The PDK used here is IHP SG13G2 with a modified .lib file: the timing, capacitance and power values were changed, while the .lef, .gds and wire RC files are unchanged. All results below are for the modified .lib, and differ from what the original PDK gives.

**src/rtl/pc_pkg.sv**
```systemverilog
// Shared definitions for the program-counter sequencer: the internal operation
// encoding and the request priority encoder.
package pc_pkg;

  typedef enum logic [2:0] {
    OP_HOLD,
    OP_SEQ,
    OP_BRANCH,
    OP_JUMP,
    OP_CALL,
    OP_RET
  } pc_op_t;

  // Only an active step (step high, stall low) may act; ret outranks everything.
  function automatic pc_op_t encode_op(input logic step, input logic stall,
                                       input logic branch, input logic jump,
                                       input logic call, input logic ret);
    if (!step || stall) return OP_HOLD;
    if (ret)            return OP_RET;
    if (call)           return OP_CALL;
    if (jump)           return OP_JUMP;
    if (branch)         return OP_BRANCH;
    return OP_SEQ;
  endfunction

endpackage

```
**src/rtl/ras_stack.sv**
```systemverilog
// Return-address LIFO built on a circular write pointer; a push while full
// silently overwrites the oldest entry.
module ras_stack #(
  parameter int DEPTH  = 4,
  parameter int DATA_W = 8
) (
  input  logic              clk,
  input  logic              reset,
  input  logic              push,
  input  logic              pop,
  input  logic [DATA_W-1:0] push_data,
  output logic [DATA_W-1:0] top_data,
  output logic              full,
  output logic              empty
);

  localparam int PTR_W = (DEPTH > 1) ? $clog2(DEPTH) : 1;
  localparam int CNT_W = $clog2(DEPTH + 1);

  logic [DATA_W-1:0] mem_q [DEPTH];
  logic [DATA_W-1:0] mem_d [DEPTH];
  logic [PTR_W-1:0]  ptr_q, ptr_d;
  logic [CNT_W-1:0]  count_q, count_d;
  logic [PTR_W-1:0]  ptr_inc, ptr_dec;

  // ptr_q always names the next free slot, so the top of stack sits just below it.
  assign ptr_inc  = (ptr_q == PTR_W'(DEPTH - 1)) ? '0 : ptr_q + PTR_W'(1);
  assign ptr_dec  = (ptr_q == '0) ? PTR_W'(DEPTH - 1) : ptr_q - PTR_W'(1);
  assign top_data = mem_q[ptr_dec];
  assign full     = (count_q == CNT_W'(DEPTH));
  assign empty    = (count_q == '0);

  always_comb begin
    mem_d   = mem_q;
    ptr_d   = ptr_q;
    count_d = count_q;
    if (push) begin
      mem_d[ptr_q] = push_data;
      ptr_d        = ptr_inc;
      if (!full) count_d = count_q + CNT_W'(1);
    end else if (pop && !empty) begin
      ptr_d   = ptr_dec;
      count_d = count_q - CNT_W'(1);
    end
  end

  always_ff @(posedge clk or posedge reset) begin
    if (reset) begin
      for (int i = 0; i < DEPTH; i++) mem_q[i] <= '0;
      ptr_q   <= '0;
      count_q <= '0;
    end else begin
      mem_q   <= mem_d;
      ptr_q   <= ptr_d;
      count_q <= count_d;
    end
  end

endmodule

```
**src/rtl/pc_sequencer.sv**
```systemverilog
// Program-counter sequencer: advances the PC on qualified steps and handles
// relative branches, absolute jumps and call/return through a return-address stack.
module pc_sequencer
  import pc_pkg::*;
#(
  parameter int              ADDR_W    = 8,
  parameter int              RAS_DEPTH = 4,
  parameter logic [ADDR_W-1:0] RESET_PC = '0
) (
  input  logic              clk,
  input  logic              reset,
  input  logic              step,
  input  logic              stall,
  input  logic              branch,
  input  logic [ADDR_W-1:0] b_offset,
  input  logic              jump,
  input  logic              call,
  input  logic              ret,
  input  logic [ADDR_W-1:0] target,
  output logic [ADDR_W-1:0] pc,
  output logic              ras_empty,
  output logic              ras_full,
  output logic              ras_err
);

  pc_op_t            op;
  logic [ADDR_W-1:0] pc_q, pc_d;
  logic [ADDR_W-1:0] pc_plus1;
  logic [ADDR_W-1:0] ras_top;
  logic              ras_err_q, ras_err_d;
  logic              ras_push, ras_pop;

  ras_stack #(
    .DEPTH  (RAS_DEPTH),
    .DATA_W (ADDR_W)
  ) u_ras (
    .clk       (clk),
    .reset     (reset),
    .push      (ras_push),
    .pop       (ras_pop),
    .push_data (pc_plus1),
    .top_data  (ras_top),
    .full      (ras_full),
    .empty     (ras_empty)
  );

  assign pc_plus1 = pc_q + ADDR_W'(1);

  // Adding the raw offset bits modulo 2^ADDR_W is exactly a signed offset add.
  always_comb begin
    op        = encode_op(step, stall, branch, jump, call, ret);
    pc_d      = pc_q;
    ras_err_d = ras_err_q;
    ras_push  = 1'b0;
    ras_pop   = 1'b0;
    case (op)
      OP_SEQ:    pc_d = pc_plus1;
      OP_BRANCH: pc_d = pc_plus1 + b_offset;
      OP_JUMP:   pc_d = target;
      OP_CALL: begin
        ras_push = 1'b1;
        pc_d     = target;
        if (ras_full) ras_err_d = 1'b1;
      end
      OP_RET: begin
        if (ras_empty) begin
          pc_d      = pc_plus1;
          ras_err_d = 1'b1;
        end else begin
          ras_pop = 1'b1;
          pc_d    = ras_top;
        end
      end
      default: ;
    endcase
  end

  always_ff @(posedge clk or posedge reset) begin
    if (reset) begin
      pc_q      <= RESET_PC;
      ras_err_q <= 1'b0;
    end else begin
      pc_q      <= pc_d;
      ras_err_q <= ras_err_d;
    end
  end

  assign pc      = pc_q;
  assign ras_err = ras_err_q;

endmodule

```
**config.mk**
```make
export PLATFORM = ihp-sg13g2
export DESIGN_NAME = pc_sequencer
export DESIGN_NICKNAME = d
export VERILOG_FILES = /design/src/rtl/pc_pkg.sv /design/src/rtl/ras_stack.sv /design/src/rtl/pc_sequencer.sv
export SDC_FILE = /design/constraint.sdc
export NUM_CORES = 1
export LEC_CHECK = 0
export BUFFER_PORTS_ARGS = -buffer_cell sg13g2_buf_2
export CAP_MARGIN = 40
export CORE_MARGIN = 30
export CORE_UTILIZATION = 25
export DETAILED_ROUTE_END_ITERATION = 10
export LIB_FILES = /design/modified/sg13g2_stdcell_typ_1p20V_25C.lib
export PLACE_DENSITY_LB_ADDON = 0.12
export SETUP_SLACK_MARGIN = 0.4
export SYNTH_ARGS = -nofsm -noshare
export SYNTH_HDL_FRONTEND = slang
export SYNTH_SLANG_ARGS = --single-unit
```
**constraint.sdc**
```tcl
create_clock -name clk -period 2.5 [get_ports clk]
set_clock_uncertainty 0.2 [all_clocks]
set_input_delay 0.125 -clock clk [delete_from_list [all_inputs] [get_ports clk]]
set_output_delay 0.125 -clock clk [all_outputs]
set_load 0.1 [all_outputs]
```
**ihp-sg13g2_excerpts/config.mk**
```make
# From ihp-sg13g2/config.mk (excerpt)
# The design's config.mk overrides what is set with ?=.
export DONT_USE_CELLS += \
sg13g2_lgcp_1 \
sg13g2_sighold \
sg13g2_slgcp_1 \
sg13g2_dfrbp_2
export CORE_MARGIN ?= 17.5
export PLACE_DENSITY ?= 0.65
export MIN_ROUTING_LAYER    ?= Metal2
export MAX_ROUTING_LAYER    ?= Metal5
```
**ihp-sg13g2_excerpts/tech.lef**
```lef
# From ihp-sg13g2/lef/sg13g2_tech.lef (excerpt)
LAYER Metal1
  TYPE ROUTING ;
  DIRECTION HORIZONTAL ;
  PITCH 0.42 ;
  WIDTH 0.16 ;
END Metal1
LAYER Metal2
  TYPE ROUTING ;
  DIRECTION VERTICAL ;
  PITCH 0.48 ;
  WIDTH 0.20 ;
END Metal2
LAYER Metal3
  TYPE ROUTING ;
  DIRECTION HORIZONTAL ;
  PITCH 0.42 ;
  WIDTH 0.20 ;
END Metal3
LAYER Metal4
  TYPE ROUTING ;
  DIRECTION VERTICAL ;
  PITCH 0.48 ;
  WIDTH 0.20 ;
END Metal4
LAYER Metal5
  TYPE ROUTING ;
  DIRECTION HORIZONTAL ;
  PITCH 0.42 ;
  WIDTH 0.20 ;
END Metal5
# From ihp-sg13g2/lef/sg13g2_stdcell.lef (excerpt)
SITE CoreSite
  CLASS CORE ;
  SIZE 0.48 BY 3.78 ;
END CoreSite
```
**ihp-sg13g2_excerpts/setRC.tcl**
```tcl
# From ihp-sg13g2/setRC.tcl (excerpt)
# Resistance in kohm and capacitance in pF, per um of wire. Final timing uses extracted values instead.
set_layer_rc -layer Metal2 -resistance 2.53519E-03 -capacitance 1.69121E-04
set_layer_rc -layer Metal3 -resistance 1.54329E-03 -capacitance 1.82832E-04
set_layer_rc -layer Metal4 -resistance 6.31424E-04 -capacitance 1.66454E-04
set_layer_rc -layer Metal5 -resistance 6.84051E-04 -capacitance 8.57431E-05
set_wire_rc -signal -resistance 2.07259E-03 -capacitance 1.73072E-04
set_wire_rc -clock -resistance 2.48603E-03 -capacitance 1.44812E-04
```
**ihp-sg13g2_excerpts/modified/cells.lib**
```liberty
/* Modified .lib (not the original IHP SG13G2 values) */
/* Excerpt of the modified library that the flow read. Cells: for some kinds of gate, the type with
   the most total area after synthesis of run 1. It also covers part of the worst setup path after
   layout of run 1. Delay tables are given for some arcs of that path, cut to the rows and columns
   near its slews and loads. The other tables are samples, cut to their first index points. Other
   cells, attributes and tables are omitted. */
/* /design/modified/sg13g2_stdcell_typ_1p20V_25C.lib (modified) */
library (sg13g2_stdcell_typ_1p20V_25C) {
  delay_model : table_lookup;
  capacitive_load_unit (1,pf);
  leakage_power_unit : "1pW";
  time_unit : "1ns";
  voltage_unit : "1V";
  input_threshold_pct_fall : 50;
  input_threshold_pct_rise : 50;
  nom_voltage : 1.2;
  output_threshold_pct_fall : 50;
  output_threshold_pct_rise : 50;
  slew_lower_threshold_pct_fall : 20;
  slew_lower_threshold_pct_rise : 20;
  slew_upper_threshold_pct_fall : 80;
  slew_upper_threshold_pct_rise : 80;
  power_lut_template (POWER_7x7ds1) {
    variable_1 : input_transition_time;
    variable_2 : total_output_net_capacitance;
  }
  lu_table_template (TIMING_DELAY_7x7ds1) {
    variable_1 : input_net_transition;
    variable_2 : total_output_net_capacitance;
  }
  power_lut_template (passive_POWER_7x1ds1) {
    variable_1 : input_transition_time;
  }
  cell (sg13g2_a21oi_1) {
    area : 9.072;
    cell_leakage_power : 76.6996;
    pin (Y) {
      direction : "output";
      function : "!((A1*A2)+B1)";
      timing () {
        related_pin : "A1";
        timing_sense : negative_unate;
        timing_type : combinational;
        cell_rise (TIMING_DELAY_7x7ds1) {
          index_1 ("0.0186, 0.0966, 0.174");
          index_2 ("0.001, 0.0234");
          values ( \
            "0.0253315, 0.0964996", \
            "0.0392298, 0.114027", \
            "0.0468378, 0.128764" \
          );
        }
      }
    }
    pin (A1) {
      direction : "input";
      capacitance : 0.00415921;
    }
    pin (A2) {
      direction : "input";
      capacitance : 0.0042083;
    }
    pin (B1) {
      direction : "input";
      capacitance : 0.00397204;
    }
  }
  cell (sg13g2_and3_1) {
    area : 12.7008;
    cell_leakage_power : 58.6648;
    pin (X) {
      direction : "output";
      function : "(A*B*C)";
    }
    pin (A) {
      direction : "input";
      capacitance : 0.00273858;
    }
    pin (B) {
      direction : "input";
      capacitance : 0.00271556;
    }
    pin (C) {
      direction : "input";
      capacitance : 0.00272428;
    }
  }
  cell (sg13g2_and4_1) {
    area : 14.5152;
    pin (X) {
      direction : "output";
      function : "(A*B*C*D)";
      timing () {
        related_pin : "C";
        timing_sense : positive_unate;
        timing_type : combinational;
        cell_rise (TIMING_DELAY_7x7ds1) {
          index_1 ("0.0966, 0.174");
          index_2 ("0.001, 0.0234, 0.039");
          values ( \
            "0.098391, 0.148493, 0.175757", \
            "0.111337, 0.162128, 0.189465" \
          );
        }
      }
    }
    pin (A) {
      direction : "input";
      capacitance : 0.00255935;
    }
    pin (B) {
      direction : "input";
      capacitance : 0.00269545;
    }
    pin (C) {
      direction : "input";
      capacitance : 0.00269049;
    }
    pin (D) {
      direction : "input";
      capacitance : 0.00269908;
    }
  }
  cell (sg13g2_buf_1) {
    area : 7.2576;
    cell_leakage_power : 90.4599;
    pin (X) {
      direction : "output";
      function : "A";
      timing () {
        related_pin : "A";
        timing_sense : positive_unate;
        timing_type : combinational;
        cell_rise (TIMING_DELAY_7x7ds1) {
          index_1 ("0.0186, 0.0966, 0.174");
          index_2 ("0.001, 0.0234, 0.039, 0.0648, 0.108");
          values ( \
            "0.0362817, 0.08418, 0.11599, 0.168498, 0.256207", \
            "0.0605712, 0.108936, 0.140799, 0.193224, 0.281068", \
            "0.0757652, 0.124669, 0.15647, 0.208984, 0.29671" \
          );
        }
      }
    }
    pin (A) {
      direction : "input";
      capacitance : 0.00226339;
    }
  }
  cell (sg13g2_dfrbpq_1) {
    area : 48.9888;
    cell_leakage_power : 280.784;
    pin (Q) {
      direction : "output";
      function : "IQ";
      timing () {
        related_pin : "CLK";
        timing_sense : non_unate;
        timing_type : rising_edge;
        cell_rise (TIMING_DELAY_7x7ds1) {
          index_1 ("0.0186, 0.0966, 0.174");
          index_2 ("0.001, 0.0234");
          values ( \
            "0.0890978, 0.126287", \
            "0.110513, 0.14803", \
            "0.125145, 0.162593" \
          );
        }
      }
    }
    pin (CLK) {
      direction : "input";
      capacitance : 0.00382216;
      internal_power () {
        rise_power (passive_POWER_7x1ds1) {
          index_1 ("0.0186, 0.0966");
          values ( \
            "0.00817463, 0.00788877" \
          );
        }
      }
    }
    pin (D) {
      direction : "input";
      capacitance : 0.00195908;
    }
    pin (RESET_B) {
      direction : "input";
      capacitance : 0.00701959;
    }
    ff (IQ,IQN) {
      clear : "RESET_B'";
      clocked_on : "CLK";
      next_state : "D";
    }
  }
  cell (sg13g2_inv_1) {
    area : 5.4432;
    cell_leakage_power : 41.5821;
    pin (Y) {
      direction : "output";
      function : "!(A)";
      timing () {
        related_pin : "A";
        timing_sense : negative_unate;
        timing_type : combinational;
        cell_rise (TIMING_DELAY_7x7ds1) {
          index_1 ("0.0186, 0.0966");
          index_2 ("0.001, 0.0234, 0.039");
          values ( \
            "0.0111049, 0.0458443, 0.069194", \
            "0.02151, 0.0687847, 0.0930647" \
          );
        }
      }
    }
    pin (A) {
      direction : "input";
      capacitance : 0.00381371;
    }
  }
  cell (sg13g2_mux2_1) {
    area : 18.144;
    cell_leakage_power : 160.12;
    pin (X) {
      direction : "output";
      function : "(!S*A0)+(S*A1)";
      timing () {
        related_pin : "A0";
        timing_sense : positive_unate;
        timing_type : combinational;
        cell_fall (TIMING_DELAY_7x7ds1) {
          index_1 ("0.0186, 0.0966");
          index_2 ("0.001, 0.0234");
          values ( \
            "0.0524801, 0.0926726", \
            "0.0695428, 0.110324" \
          );
        }
      }
      internal_power () {
        related_pin : "S";
        rise_power (POWER_7x7ds1) {
          index_1 ("0.0186, 0.0966");
          index_2 ("0.001, 0.0234");
          values ( \
            "0.00626297, 0.00652559", \
            "0.00619995, 0.00644924" \
          );
        }
      }
    }
    pin (A0) {
      direction : "input";
      capacitance : 0.00261372;
    }
    pin (A1) {
      direction : "input";
      capacitance : 0.00271153;
    }
    pin (S) {
      direction : "input";
      capacitance : 0.00474729;
    }
  }
  cell (sg13g2_nand2_1) {
    area : 7.2576;
    cell_leakage_power : 40.6228;
    pin (Y) {
      direction : "output";
      function : "!(A*B)";
    }
    pin (A) {
      direction : "input";
      capacitance : 0.00406916;
    }
    pin (B) {
      direction : "input";
      capacitance : 0.00419915;
    }
  }
  cell (sg13g2_nand3_1) {
    area : 9.072;
    pin (Y) {
      direction : "output";
      function : "!(A*B*C)";
      timing () {
        related_pin : "C";
        timing_sense : negative_unate;
        timing_type : combinational;
        cell_fall (TIMING_DELAY_7x7ds1) {
          index_1 ("0.0186, 0.0966, 0.174");
          index_2 ("0.001, 0.0234");
          values ( \
            "0.0314331, 0.105882", \
            "0.0455911, 0.12307", \
            "0.054939, 0.137601" \
          );
        }
      }
    }
    pin (A) {
      direction : "input";
      capacitance : 0.00406048;
    }
    pin (B) {
      direction : "input";
      capacitance : 0.00424338;
    }
    pin (C) {
      direction : "input";
      capacitance : 0.00420063;
    }
  }
  cell (sg13g2_nor2_1) {
    area : 7.2576;
    cell_leakage_power : 33.1694;
    pin (Y) {
      direction : "output";
      function : "!(A+B)";
      timing () {
        related_pin : "A";
        timing_sense : negative_unate;
        timing_type : combinational;
        cell_fall (TIMING_DELAY_7x7ds1) {
          index_1 ("0.0966, 0.174, 0.3294");
          index_2 ("0.001, 0.0234");
          values ( \
            "0.0390919, 0.0936677", \
            "0.0505498, 0.12057", \
            "0.065885, 0.161158" \
          );
        }
      }
    }
    pin (A) {
      direction : "input";
      capacitance : 0.00410492;
    }
    pin (B) {
      direction : "input";
      capacitance : 0.00394073;
    }
  }
  cell (sg13g2_o21ai_1) {
    area : 9.072;
    cell_leakage_power : 78.5168;
    pin (Y) {
      direction : "output";
      function : "!((A1+A2)*B1)";
      timing () {
        related_pin : "A1";
        timing_sense : negative_unate;
        timing_type : combinational;
        cell_rise (TIMING_DELAY_7x7ds1) {
          index_1 ("0.0186, 0.0966, 0.174");
          index_2 ("0.001, 0.0234");
          values ( \
            "0.0614942, 0.205737", \
            "0.0877204, 0.235549", \
            "0.104773, 0.261064" \
          );
        }
      }
    }
    pin (A1) {
      direction : "input";
      capacitance : 0.0032704;
    }
    pin (A2) {
      direction : "input";
      capacitance : 0.00324038;
    }
    pin (B1) {
      direction : "input";
      capacitance : 0.00311334;
    }
  }
  cell (sg13g2_or2_1) {
    area : 9.072;
    cell_leakage_power : 49.4048;
    pin (X) {
      direction : "output";
      function : "(A+B)";
      timing () {
        related_pin : "A";
        timing_sense : positive_unate;
        timing_type : combinational;
        cell_rise (TIMING_DELAY_7x7ds1) {
          index_1 ("0.0186, 0.0966, 0.174");
          index_2 ("0.001, 0.0234");
          values ( \
            "0.0349474, 0.0758514", \
            "0.0579888, 0.0992174", \
            "0.0728481, 0.114616" \
          );
        }
      }
    }
    pin (A) {
      direction : "input";
      capacitance : 0.00286375;
    }
    pin (B) {
      direction : "input";
      capacitance : 0.00266466;
    }
  }
  cell (sg13g2_xnor2_1) {
    area : 14.5152;
    cell_leakage_power : 116.86;
    pin (Y) {
      direction : "output";
      function : "!(A^B)";
      internal_power () {
        related_pin : "B";
        rise_power (POWER_7x7ds1) {
          index_1 ("0.0186, 0.0966");
          index_2 ("0.001, 0.0234");
          values ( \
            "0.00986378, 0.00982278", \
            "0.00944566, 0.00964115" \
          );
        }
      }
    }
    pin (A) {
      direction : "input";
      capacitance : 0.00652128;
    }
    pin (B) {
      direction : "input";
      capacitance : 0.00590244;
    }
  }
  cell (sg13g2_xor2_1) {
    area : 14.5152;
    pin (X) {
      direction : "output";
      function : "(A^B)";
      timing () {
        related_pin : "B";
        timing_sense : non_unate;
        timing_type : combinational;
        cell_fall (TIMING_DELAY_7x7ds1) {
          index_1 ("0.0186, 0.0966, 0.174");
          index_2 ("0.039, 0.0648");
          values ( \
            "0.110995, 0.170099", \
            "0.13485, 0.193977", \
            "0.15761, 0.217519" \
          );
        }
      }
    }
    pin (A) {
      direction : "input";
      capacitance : 0.00666451;
    }
    pin (B) {
      direction : "input";
      capacitance : 0.00595731;
    }
  }
}
```
# results with the modified .lib
The excerpt's cells in the synthesized netlist of run 1 --
Instances and area:
- dfrbpq_1 | number 46, total area 2253.5 um^2
- mux2_1 | number 29, total area 526.2 um^2
- xnor2_1 | number 16, total area 232.2 um^2
- nor2_1 | number 26, total area 188.7 um^2
- a21oi_1 | number 20, total area 181.4 um^2
- o21ai_1 | number 20, total area 181.4 um^2
- buf_1 | number 16, total area 116.1 um^2
- xor2_1 | number 8, total area 116.1 um^2
- nand2_1 | number 15, total area 108.9 um^2
- inv_1 | number 16, total area 87.1 um^2
- and3_1 | number 3, total area 38.1 um^2
- nand3_1 | number 4, total area 36.3 um^2
- and4_1 | number 2, total area 29.0 um^2
- or2_1 | number 3, total area 27.2 um^2
- other types (15) | number 77, total area 1097.4 um^2
- all cells | number 301, total area 5219.8 um^2

Worst setup path after layout of run 1, arc by arc --
Extracted parasitics: loads include the wires, and delays are computed at the effective capacitance, not at the whole load.
Start of the path: kind reg-to-reg, launch clock arrival 0.1236 ns
Arcs:
- dfrbpq_1 | timing arc CLK -> Q, edge in and out rise -> rise, input wire delay 0.0000 ns, input transition 0.0239 ns, output load 0.0199 pF, cell delay 0.1219 ns
- buf_1 | timing arc A -> X, edge in and out rise -> rise, input wire delay 0.0002 ns, input transition 0.0504 ns, output load 0.0404 pF, cell delay 0.1288 ns
- and4_1 | timing arc C -> X, edge in and out rise -> rise, input wire delay 0.0004 ns, input transition 0.1239 ns, output load 0.0208 pF, cell delay 0.1473 ns
- buf_1 | timing arc A -> X, edge in and out rise -> rise, input wire delay 0.0003 ns, input transition 0.0648 ns, output load 0.0390 pF, cell delay 0.1304 ns
- nand3_1 | timing arc C -> Y, edge in and out rise -> fall, input wire delay 0.0004 ns, input transition 0.1198 ns, output load 0.0132 pF, cell delay 0.0914 ns
- xor2_1 | timing arc B -> X, edge in and out fall -> fall, input wire delay 0.0001 ns, input transition 0.0738 ns, output load 0.0446 pF, cell delay 0.1399 ns
- o21ai_1 | timing arc A1 -> Y, edge in and out fall -> rise, input wire delay 0.0007 ns, input transition 0.1486 ns, output load 0.0160 pF, cell delay 0.2018 ns
- nor2_1 | timing arc A -> Y, edge in and out rise -> fall, input wire delay 0.0001 ns, input transition 0.1767 ns, output load 0.0043 pF, cell delay 0.0611 ns
- mux2_1 | timing arc A0 -> X, edge in and out fall -> fall, input wire delay 0.0000 ns, input transition 0.0395 ns, output load 0.0048 pF, cell delay 0.0639 ns
- nor3_1 | timing arc B -> Y, edge in and out fall -> rise, input wire delay 0.0000 ns, input transition 0.0214 ns, output load 0.0040 pF, cell delay 0.0749 ns
At the end point: arrival time 1.2874 ns, required time 2.3511 ns, setup slack 1.0637 ns

# results with the modified .lib
==> run metrics, run 1 <==
max-fanout violation count=0; Hold Crit Depth=5; drt pass-1 iters=4; clock share of power=16.1%; Hold Path Class=primary input to flop; Die Y-Extent=204.5 µm; TritonCTS clock tree=built; via/cell ratio=6.326; R2R depth=9; syn nets=325; period utilisation layout=approximately 57%; drt total wl=about 12000 µm; Switching Fraction=35.74%; gpl congestion=0.4889; top-area cell type share of the netlist area=about 43%; Post-DP Area=between 5000 and 6000 µm²; Metal2 Wirelength=between 6000 and 7000 µm; Setup WS pre-CTS=1.078 ns; synthesized flop and latch total=46; Reg2Reg Setup Slack=~1.1 ns; endpoint class of the critical path=flop; detailed-route DRC error count=0; static leakage=708.8 nW; Rel. slew slack=86.96%; TritonCTS Buffers=9; syn avg cell area=between 15 and 20 µm²; worst-case clock buffer depth=2; Logic pwr share=47.7%; remaining antenna violation count after routing=0; I/O Buffers=34; Core ar.=20680 µm²; clock-pin slew on the worst setup and hold paths=0.03 ns; Yosys cell types=29; final-report hold violation count=0; grt total ovfl=0; Pint=2.202 mW; DR top layer=Metal4; hold_ws=0.01825 ns; total track usage=3.932%; routed wl Metal3=5625 µm; outcome=finished clean; CP arrival=1.29 ns; fillers=between 1000 and 1500; Clock Sinks=46; first-pass GRT wire length=between 15000 and 20000 µm; Design Power=~3.4 mW; # Max-Cap Violations=0; RSZ-0062 raised after global routing=no; footprint of the multi-input gates=2707 µm²; # diodes=0; FF/Latch Area=between 2000 and 2500 µm²; num rows=38; Post-CTS Setup Bufs=0; starting density of the core=25.24%; CTS H-tree depth=3; final setup vio count=0; area grow syn2layout=24.26%; Top-Level Pins=35; Hold Path Sink=pc[5]; required time of the critical path=around 2.4 ns; share of cells above drive strength 1=11.36%; most common library cells after synthesis=46 x dfrbpq_1, 29 x mux2_1, 26 x nor2_1; pin count of the biggest net entering global routing=9; nets@finish=between 400 and 500; Cells after Synth=301; Post-DP HPWL=9111 µm; post-synthesis cell area=5220 µm²; Die ar.=41820 µm²; Seq pwr share=36.2%; sw power=1.225 mW; post-layout min period=1.436 ns; dominant synthesized flop cell=dfrbpq_1; Critical R2R Capture=pc[6]; # Taps=0; Reg-to-Reg Start=pc[2]; worst skew pair latency=~0.12 ns; Metal4 wire len=123 µm; Root Driver=buf_8; Worst Setup Path Type=flop to flop; Yosys warning count=1; setup ws final=around 1.1 ns; via count=approximately 2500; top cell type by total area after synthesis=dfrbpq_1; Worst-Margin Slew=between 0.3 and 0.4 ns; most area-consuming cells after synthesis=dfrbpq_1 43%, mux2_1 10%, mux4_1 5.8%, xnor2_1 4.4%, nor2_1 3.6%; Max Slew Vio Count=0; CP startpoint kind=flop; vias in the first global route=2760; VDD IR max=5.165 mV; crit path max fanout=8; hold wc startpoint=b_offset[5]; final instance area=6486 µm²; Avg WL per Cell=30.34 µm; Die Width=204.5 µm; register area share after synthesis=43.17%; PwrDens=~530 nW/µm²; count leader, synth=dfrbpq_1; max frequency=roughly 700 MHz; initial antenna violation count=0; setup TNS=0 ns; 1st-iter DRT viols=116
[cell usage in the layout, fill, tap and decap left out, types with 7 or more instances in the layout]
cell           synthesis  final
mux2_1                29     29
a221oi_1              12     12
nand2b_1               8      8
o21ai_1               20     20
buf_1                 16     26
mux4_1                 8      8
nor2_1                26     26
dlygate4sd3_1          0     44
a21o_1                10     10
nor3_1                12     12
a21oi_1               20     20
a22oi_1                7      7
inv_1                 16     18
buf_2                  2     34
xor2_1                 8      8
dfrbpq_1              46     46
nand2_1               15     15
xnor2_1               16     16
buf_8                  1      9
[worst max-delay path: stages (launching register included)]
cell and delay, ns:
dfrbpq_1 0.12, buf_1 0.13, and4_1 0.15, buf_1 0.13, nand3_1 0.09, xor2_1 0.14
o21ai_1 0.20, nor2_1 0.06, mux2_1 0.06, nor3_1 0.07
[sequential cells by signal, indices dropped and copies added, names as in the netlist]
register	flops
pc	8
u_ras.mem_q	32
ras_err	1
u_ras.count_q	3
u_ras.ptr_q	2
[routing by layer]
layer	global-route usage, %	vias up
Metal5	0	-
Metal4	0	0
Metal3	6.593	14
Metal2	9.430	1179
Metal1	-	1312
[timing repair]
item | 4_1_cts | 5_1_grt
endpoints found under the hold margin | 45 | 0
hold buffers | 44 | 0
gates resized for setup | 0 | 0
[logic make-up (layout without fill, tap and decap cells)]
| group | after synthesis | after routing | synth area share (%) |
|---|---|---|---|
| buf+inv | 36 | 131 | 4.971 |
| xor+xnor | 24 | 24 | 6.674 |
| mux | 37 | 37 | 15.92 |
| simple gates | 89 | 89 | 15.09 |
| compound gates | 69 | 69 | 14.18 |
| flops | 46 | 46 | 43.17 |
[per-stage QoR]
stage / utilization [%] / instances
2_1_floorplan: - / 301
3_3_place_gp: 26.81 / 341
6_report: 31.36 / 396
4_1_cts: 31.36 / 396
5_1_grt: 31.36 / 396
3_5_place_dp: 26.81 / 341
[cell type report]
type	instances	share of cell area (%)
Multi-Input combinational cell	219	41.73
Sequential cell	46	34.74
Timing Repair Buffer	104	18.74
Clock buffer	9	3.273
Inverter	16	1.343
Clock inverter	2	0.1678
[power groups by stage]
stage / sequential, mW / clock (mW) / combinational (mW)
2_1_floorplan: 1.39 / 0 / 0.840
3_3_place_gp: 1.26 / 0 / 1.26
3_5_place_dp: 1.26 / 0 / 1.25
4_1_cts: 1.24 / 0.562 / 1.65
5_1_grt: 1.28 / 0.589 / 1.76
6_report: 1.24 / 0.551 / 1.64
[worst max path at each step]
stage	startpoint	end	slack, ns
after global routing	pc[2]	pc[6]	0.96
after CTS	pc[2]	pc[6]	1.07
after detailed placement	pc[2]	pc[6]	1.08
final	pc[2]	pc[6]	1.06
after floorplan	u_ras.count_q[0]	pc[6]	0.67
after global placement	stall	u_ras.mem_q[15]	1.12
Note: power is estimated with default switching activity, not from simulation.
==> run 2, diff against run 1 <==
==> constraint.sdc (replaced) <==
create_clock -name clk -period 1.18 [get_ports clk]
set_clock_uncertainty 0.2 [all_clocks]
set_input_delay 0.059 -clock clk [delete_from_list [all_inputs] [get_ports clk]]
set_output_delay 0.059 -clock clk [all_outputs]
set_load 0.1 [all_outputs]
# results with the modified .lib
==> run 2 against run 1 <==
  * The run now ends with hold timing unresolved
  * Routed wire length grew 7.9%
  * Clock power grew 110%
  * Worst hold slack lost 0.088 ns
  * Final area grew 19%
  * Total power grew 140%
  * Combinational power grew to 2.7 times the previous value
  * Non-clock buffer count grew 76
  * Global-route usage grew 0.31 points
  * Sequential power grew 110%
  * Utilization grew 5.8 points
  * Sequential cell count is the same
  * Largest cell class unchanged
  * Largest power group unchanged
==> run metrics, run 2 (synthesis gave the netlist of run 1 again) <==
DR top layer=Metal5; VDD IR max=10.26 mV; Rel. slew slack=91.52%; worst-case clock buffer depth=2; total track usage=4.238%; CP arrival=0.91 ns; drt total wl=12960 µm; Die ar.=41820 µm²; routed wl Metal3=about 5600 µm; Core ar.=20680 µm²; violated checks=hold timing; via count=2811; PwrDens=1065 nW/µm²; Metal2 Wirelength=roughly 7000 µm; fillers=between 1000 and 1500; TritonCTS Buffers=9; remaining antenna violation count after routing=0; grt total ovfl=0; endpoint class of the critical path=flop; RSZ-0062 raised after global routing=yes; FF/Latch Area=approximately 2300 µm²; Post-DP Area=5821 µm²; # Max-Cap Violations=0; Die Width=204.5 µm; largest reg by FF count=u_ras.mem_q; static leakage=666.5 nW; Worst Setup Path Type=flop to flop; most common cell after layout, fill and taps aside=buf_2; pin count of the biggest net entering global routing=9; num rows=38; Top-Level Pins=35; area grow syn2layout=47.38%; crit path max fanout=6; outcome=finished, violations left; TritonCTS clock tree=built; Avg WL per Cell=27.46 µm; max-fanout violation count=0; period utilisation layout=88.66%; CP startpoint kind=flop; drt pass-1 iters=4; Die Y-Extent=204.5 µm; max reg flops=32; footprint of the multi-input gates=~2800 µm²; # diodes=0; via/cell ratio=5.956; final-report hold violation count=5; share of cells above drive strength 1=27.33%; # Taps=0; Metal4 wire len=235 µm; Worst-Margin Slew=0.2127 ns; post-layout min period=1.046 ns; CTS H-tree depth=3; nets@finish=around 500; Hold Path Class=primary input to flop; first-pass GRT wire length=20070 µm; Post-CTS Hold Buffers=50; Final Core Density=37.19%; hold_ws=-0.06933 ns; required time of the critical path=1.04 ns; Max Slew Vio Count=0; worst skew pair latency=0.13 ns; max frequency=955.8 MHz; starting density of the core=25.24%; final instance area=7693 µm²; commonest non-fill, non-tap cells in the layout=57 x buf_2, 47 x dlygate4sd3_1, 45 x buf_1, 38 x dfrbpq_1; I/O Buffers=34; 1st-iter DRT viols=between 100 and 150; Clock Sinks=46; detailed-route DRC error count=0; initial antenna violation count=0; clock-pin slew on the worst setup and hold paths=around 0.02 ns; final setup vio count=0; gpl congestion=0.4870; Post-DP HPWL=9484 µm; vias in the first global route=around 3000; Root Driver=buf_8
run 2: cell types whose count changed in the layout (fill, tap and decap cells not counted), sizes merged:
cell,delta
dlygate4sd2,+1
dlygate4sd3,+3
buf,+71
dlygate4sd1,+1
run 2: area by class of cell:
cell class                 instances  share of cell area [%]
clock inverter                     2                  0.1415
timing repair buffer             180                   29.83
sequential                        46                   29.48
inverter                          16                   1.156
clock buffer                       9                   2.759
multi-input combinational        219                   36.63
run 2: layer usage:
layer	track usage, %	vias up
Metal1	-	1470
Metal2	10.63	1284
Metal3	6.741	51
Metal4	0	6
Metal5	0	-
run 2: metrics by stage:
step	TNS (ns)	setup WS, ns	cells	power, mW
3_3_place_gp	0	0.02226	364	5.515
5_1_grt	0	0.06782	472	8.634
3_5_place_dp	-0.002811	-0.002811	364	5.496
4_1_cts	0	0.1344	467	8.011
2_1_floorplan	-0.2999	-0.1045	301	4.840
6_report	0	0.1338	472	8.192
run 2: power by group:
part           switching, mW  internal [mW]
logic                   1.97           2.41
registers              0.348           2.30
clock network          0.483          0.688
run 2: worst max-delay path, stage by stage, from the launching register on:
cell      delay (ns)
dfrbpq_2        0.11
buf_2           0.05
and3_1          0.05
a221oi_1        0.04
buf_2           0.09
a21o_1          0.06
nand4_1         0.07
buf_4           0.07
a221oi_1        0.10
o21ai_1         0.08
a21o_1          0.06
run 2: what timing repair did:
item                                   4_1_cts  5_1_grt
gates resized for setup                     63       28
endpoints found under the hold margin       55        5
pin swaps                                   28       18
setup endpoints to repair                   49       77
setup buffers                               42        5
run 2: worst paths after layout:
check                                  from               end  slack, ns  depth (start not counted)
min in group asynchronous             reset  u_ras.count_q[2]       0.04                          3
hold reg to reg            u_ras.count_q[1]  u_ras.count_q[2]      -0.01                          2
setup reg to reg                      pc[0]             pc[7]       0.13                         10
hold / removal                         call  u_ras.count_q[2]      -0.07                          4
max in group asynchronous             reset    u_ras.mem_q[6]       0.46                          5
setup / recovery                      pc[0]             pc[7]       0.13                         10
==> run 3, diff against run 2 <==
--- a/config.mk
+++ b/config.mk
@@ -7,7 +7,7 @@
 export LEC_CHECK = 0
 export BUFFER_PORTS_ARGS = -buffer_cell sg13g2_buf_2
 export CAP_MARGIN = 40
-export CORE_MARGIN = 30
+export CORE_MARGIN = 25
 export CORE_UTILIZATION = 25
 export DETAILED_ROUTE_END_ITERATION = 10
 export LIB_FILES = /design/modified/sg13g2_stdcell_typ_1p20V_25C.lib
# results with the modified .lib
==> run 3 against run 2 <==
  * The flow still finishes with violations (hold timing)
  * Worst hold slack improved by 0.0019 ns
  * Routed wire length increased by 2.9%
  * Non-clock buffer count increased by 7
  * Register-to-register slack got worse by 0.02 ns
  * Global-route usage increased by 0.46 points
==> run metrics, run 3 (synthesis gave the netlist of run 1 again) <==
static leakage=637.6 nW; Seq pwr share=a little under a third; commonest non-fill, non-tap cells in the layout=55 x buf_2, 54 x buf_1, 43 x dlygate4sd3_1, 37 x dfrbpq_1, 32 x buf_8; Post-DP HPWL=9205 µm; most common cell after layout, fill and taps aside=buf_2; Worst Setup Path Type=flop to flop; Avg WL per Cell=between 20 and 30 µm; violated checks=hold timing; remaining antenna violation count after routing=0; worst path cell trace=o21ai_1 -> a221oi_1 -> buf_2 -> buf_1 -> a221oi_1 -> a21o_1 -> a221oi_1 -> o21ai_1 -> a21o_1; crit path max fanout=6; routed wl Metal3=5602 µm; TritonCTS Buffers=9; Hold Path Class=primary input to flop; endpoint class of the critical path=flop; setup ws final=approximately 0.11 ns; # Taps=0; I/O Buffers=34; share of cells above drive strength 1=29.23%; worst skew pair latency=0.13 ns; Worst-Margin Slew=0.2544 ns; # diodes=0; Metal2 Wirelength=7414 µm; initial antenna violation count=0; first-pass GRT wire length=20500 µm; Top-Level Pins=35; final setup vio count=0; 1st-iter DRT viols=150; hold_ws=-0.06747 ns; DR top layer=Metal4; Metal4 wire len=319 µm; RSZ-0062 raised after global routing=yes; Post-CTS Hold Buffers=45; Logic pwr share=55.6%; Die Width=194.5 µm; num rows=37; hold wc startpoint=call; drt pass-1 iters=4; max-fanout violation count=0; CP startpoint kind=flop; drt total wl=13340 µm; most frequent CP cell=a221oi_1; post-layout min period=1.066 ns; max frequency=938.3 MHz; Reg-to-Reg Start=pc[0]; Setup WS pre-CTS=between 0.05 and 0.06 ns; required time of the critical path=1.04 ns; detailed-route DRC error count=0; vias in the first global route=~3000; area grow syn2layout=50.78%; Switching Fraction=33.93%; Die Y-Extent=between 150 and 200 µm; clock share of power=between 10% and 20%; Max Slew Vio Count=0; clock-pin slew on the worst setup and hold paths=0.02 ns; via/cell ratio=about 6; worst-case clock buffer depth=2; Root Driver=buf_8; nets@finish=slightly above 500; slowest cell delay on critical path=0.11 ns; # Max-Cap Violations=0; starting density of the core=between 20 and 30%; Die ar.=37830 µm²; largest reg by FF count=u_ras.mem_q; via count=2891; CP max stage cell=dfrbpq_2; CP arrival=~0.93 ns; Buffers & Inverters on Critical Path=2; pin count of the biggest net entering global routing=9; grt total ovfl=0; PwrDens=1085 nW/µm²; CP Launch Point=pc[0]; Clock Sinks=46; gpl congestion=approximately 0.48; outcome=finished, violations left; Worst path top cell family by delay=compound AO/OA/AOI/OAI gates; total track usage=under 10%; VDD IR max=6.897 mV; sw power=slightly below 3 mW; max reg flops=32; final-report hold violation count=5; Core ar.=20140 µm²; TritonCTS clock tree=built; Rel. slew slack=approximately 90%; period utilisation layout=90.31%; Pint=between 5 and 6 mW; CTS H-tree depth=3
## run 3: cell count changes in the layout (fill, tap and decap cells not counted), sizes merged
cell | before | now
buf | 140 | 152
dlygate4sd1 | 1 | 0
dlygate4sd3 | 47 | 43
## run 3: routing by layer
layer	up-vias	global-route usage [%]
Metal5	-	0
Metal4	0	0
Metal1	1480	-
Metal3	50	7.244
Metal2	1361	12.08
## run 3: area by class of cell
type | count | area [µm²]
clock buffer | 9 | 212.3
inverter | 16 | 94.35
fill | 1258 | 12270
multi-input combinational | 219 | 2850
clock inverter | 2 | 10.89
sequential | 46 | 2270
timing repair buffer | 187 | 2433
## run 3: final timing paths
check                      slack, ns                to  depth (start not counted)
max in group asynchronous       0.45   u_ras.mem_q[29]                          4
setup reg to reg                0.11             pc[7]                          9
setup / recovery                0.11             pc[7]                          9
hold / removal                 -0.07  u_ras.count_q[2]                          4
hold reg to reg                 0.02  u_ras.count_q[2]                          2
min in group asynchronous       0.04    u_ras.ptr_q[0]                          3
## run 3: worst register-to-register path: cells and delay by family (launching register included)
kind,cells,stage delay (ns)
flip-flops,1,0.11
AO/OA/AOI/OAI,7,0.55
buffers and inverters,2,0.13
## run 3: power by group through the flow
| stage | clock (mW) | combinational, mW | sequential, mW |
|---|---|---|---|
| 3_3_place_gp | 0 | 2.82 | 2.70 |
| 6_report | 1.17 | 4.75 | 2.62 |
| 2_1_floorplan | 0 | 1.88 | 2.95 |
| 4_1_cts | 1.18 | 4.38 | 2.63 |
| 5_1_grt | 1.25 | 5.05 | 2.69 |
| 3_5_place_dp | 0 | 2.78 | 2.71 |
## run 3: stage by stage
stage | setup TNS, ns | utilization, % | cell area (µm²) | total power, mW | cells
floorplan | -0.2999 | - | 5354 | 4.840 | 301
global placement | 0 | 28.72 | 5784 | 5.524 | 361
detailed placement | 0 | 28.72 | 5784 | 5.491 | 361
CTS | 0 | 37.62 | 7577 | 8.190 | 462
global route | 0 | 39.08 | 7871 | 8.997 | 479
finish | 0 | 39.08 | 7871 | 8.542 | 479
## run 3: what timing repair did
item                                   in CTS  in global routing
setup buffers                              45                 17
setup endpoints to repair                  49                 51
endpoints found under the hold margin      48                  4
gates resized for setup                    81                 29
pin swaps                                  33                 23
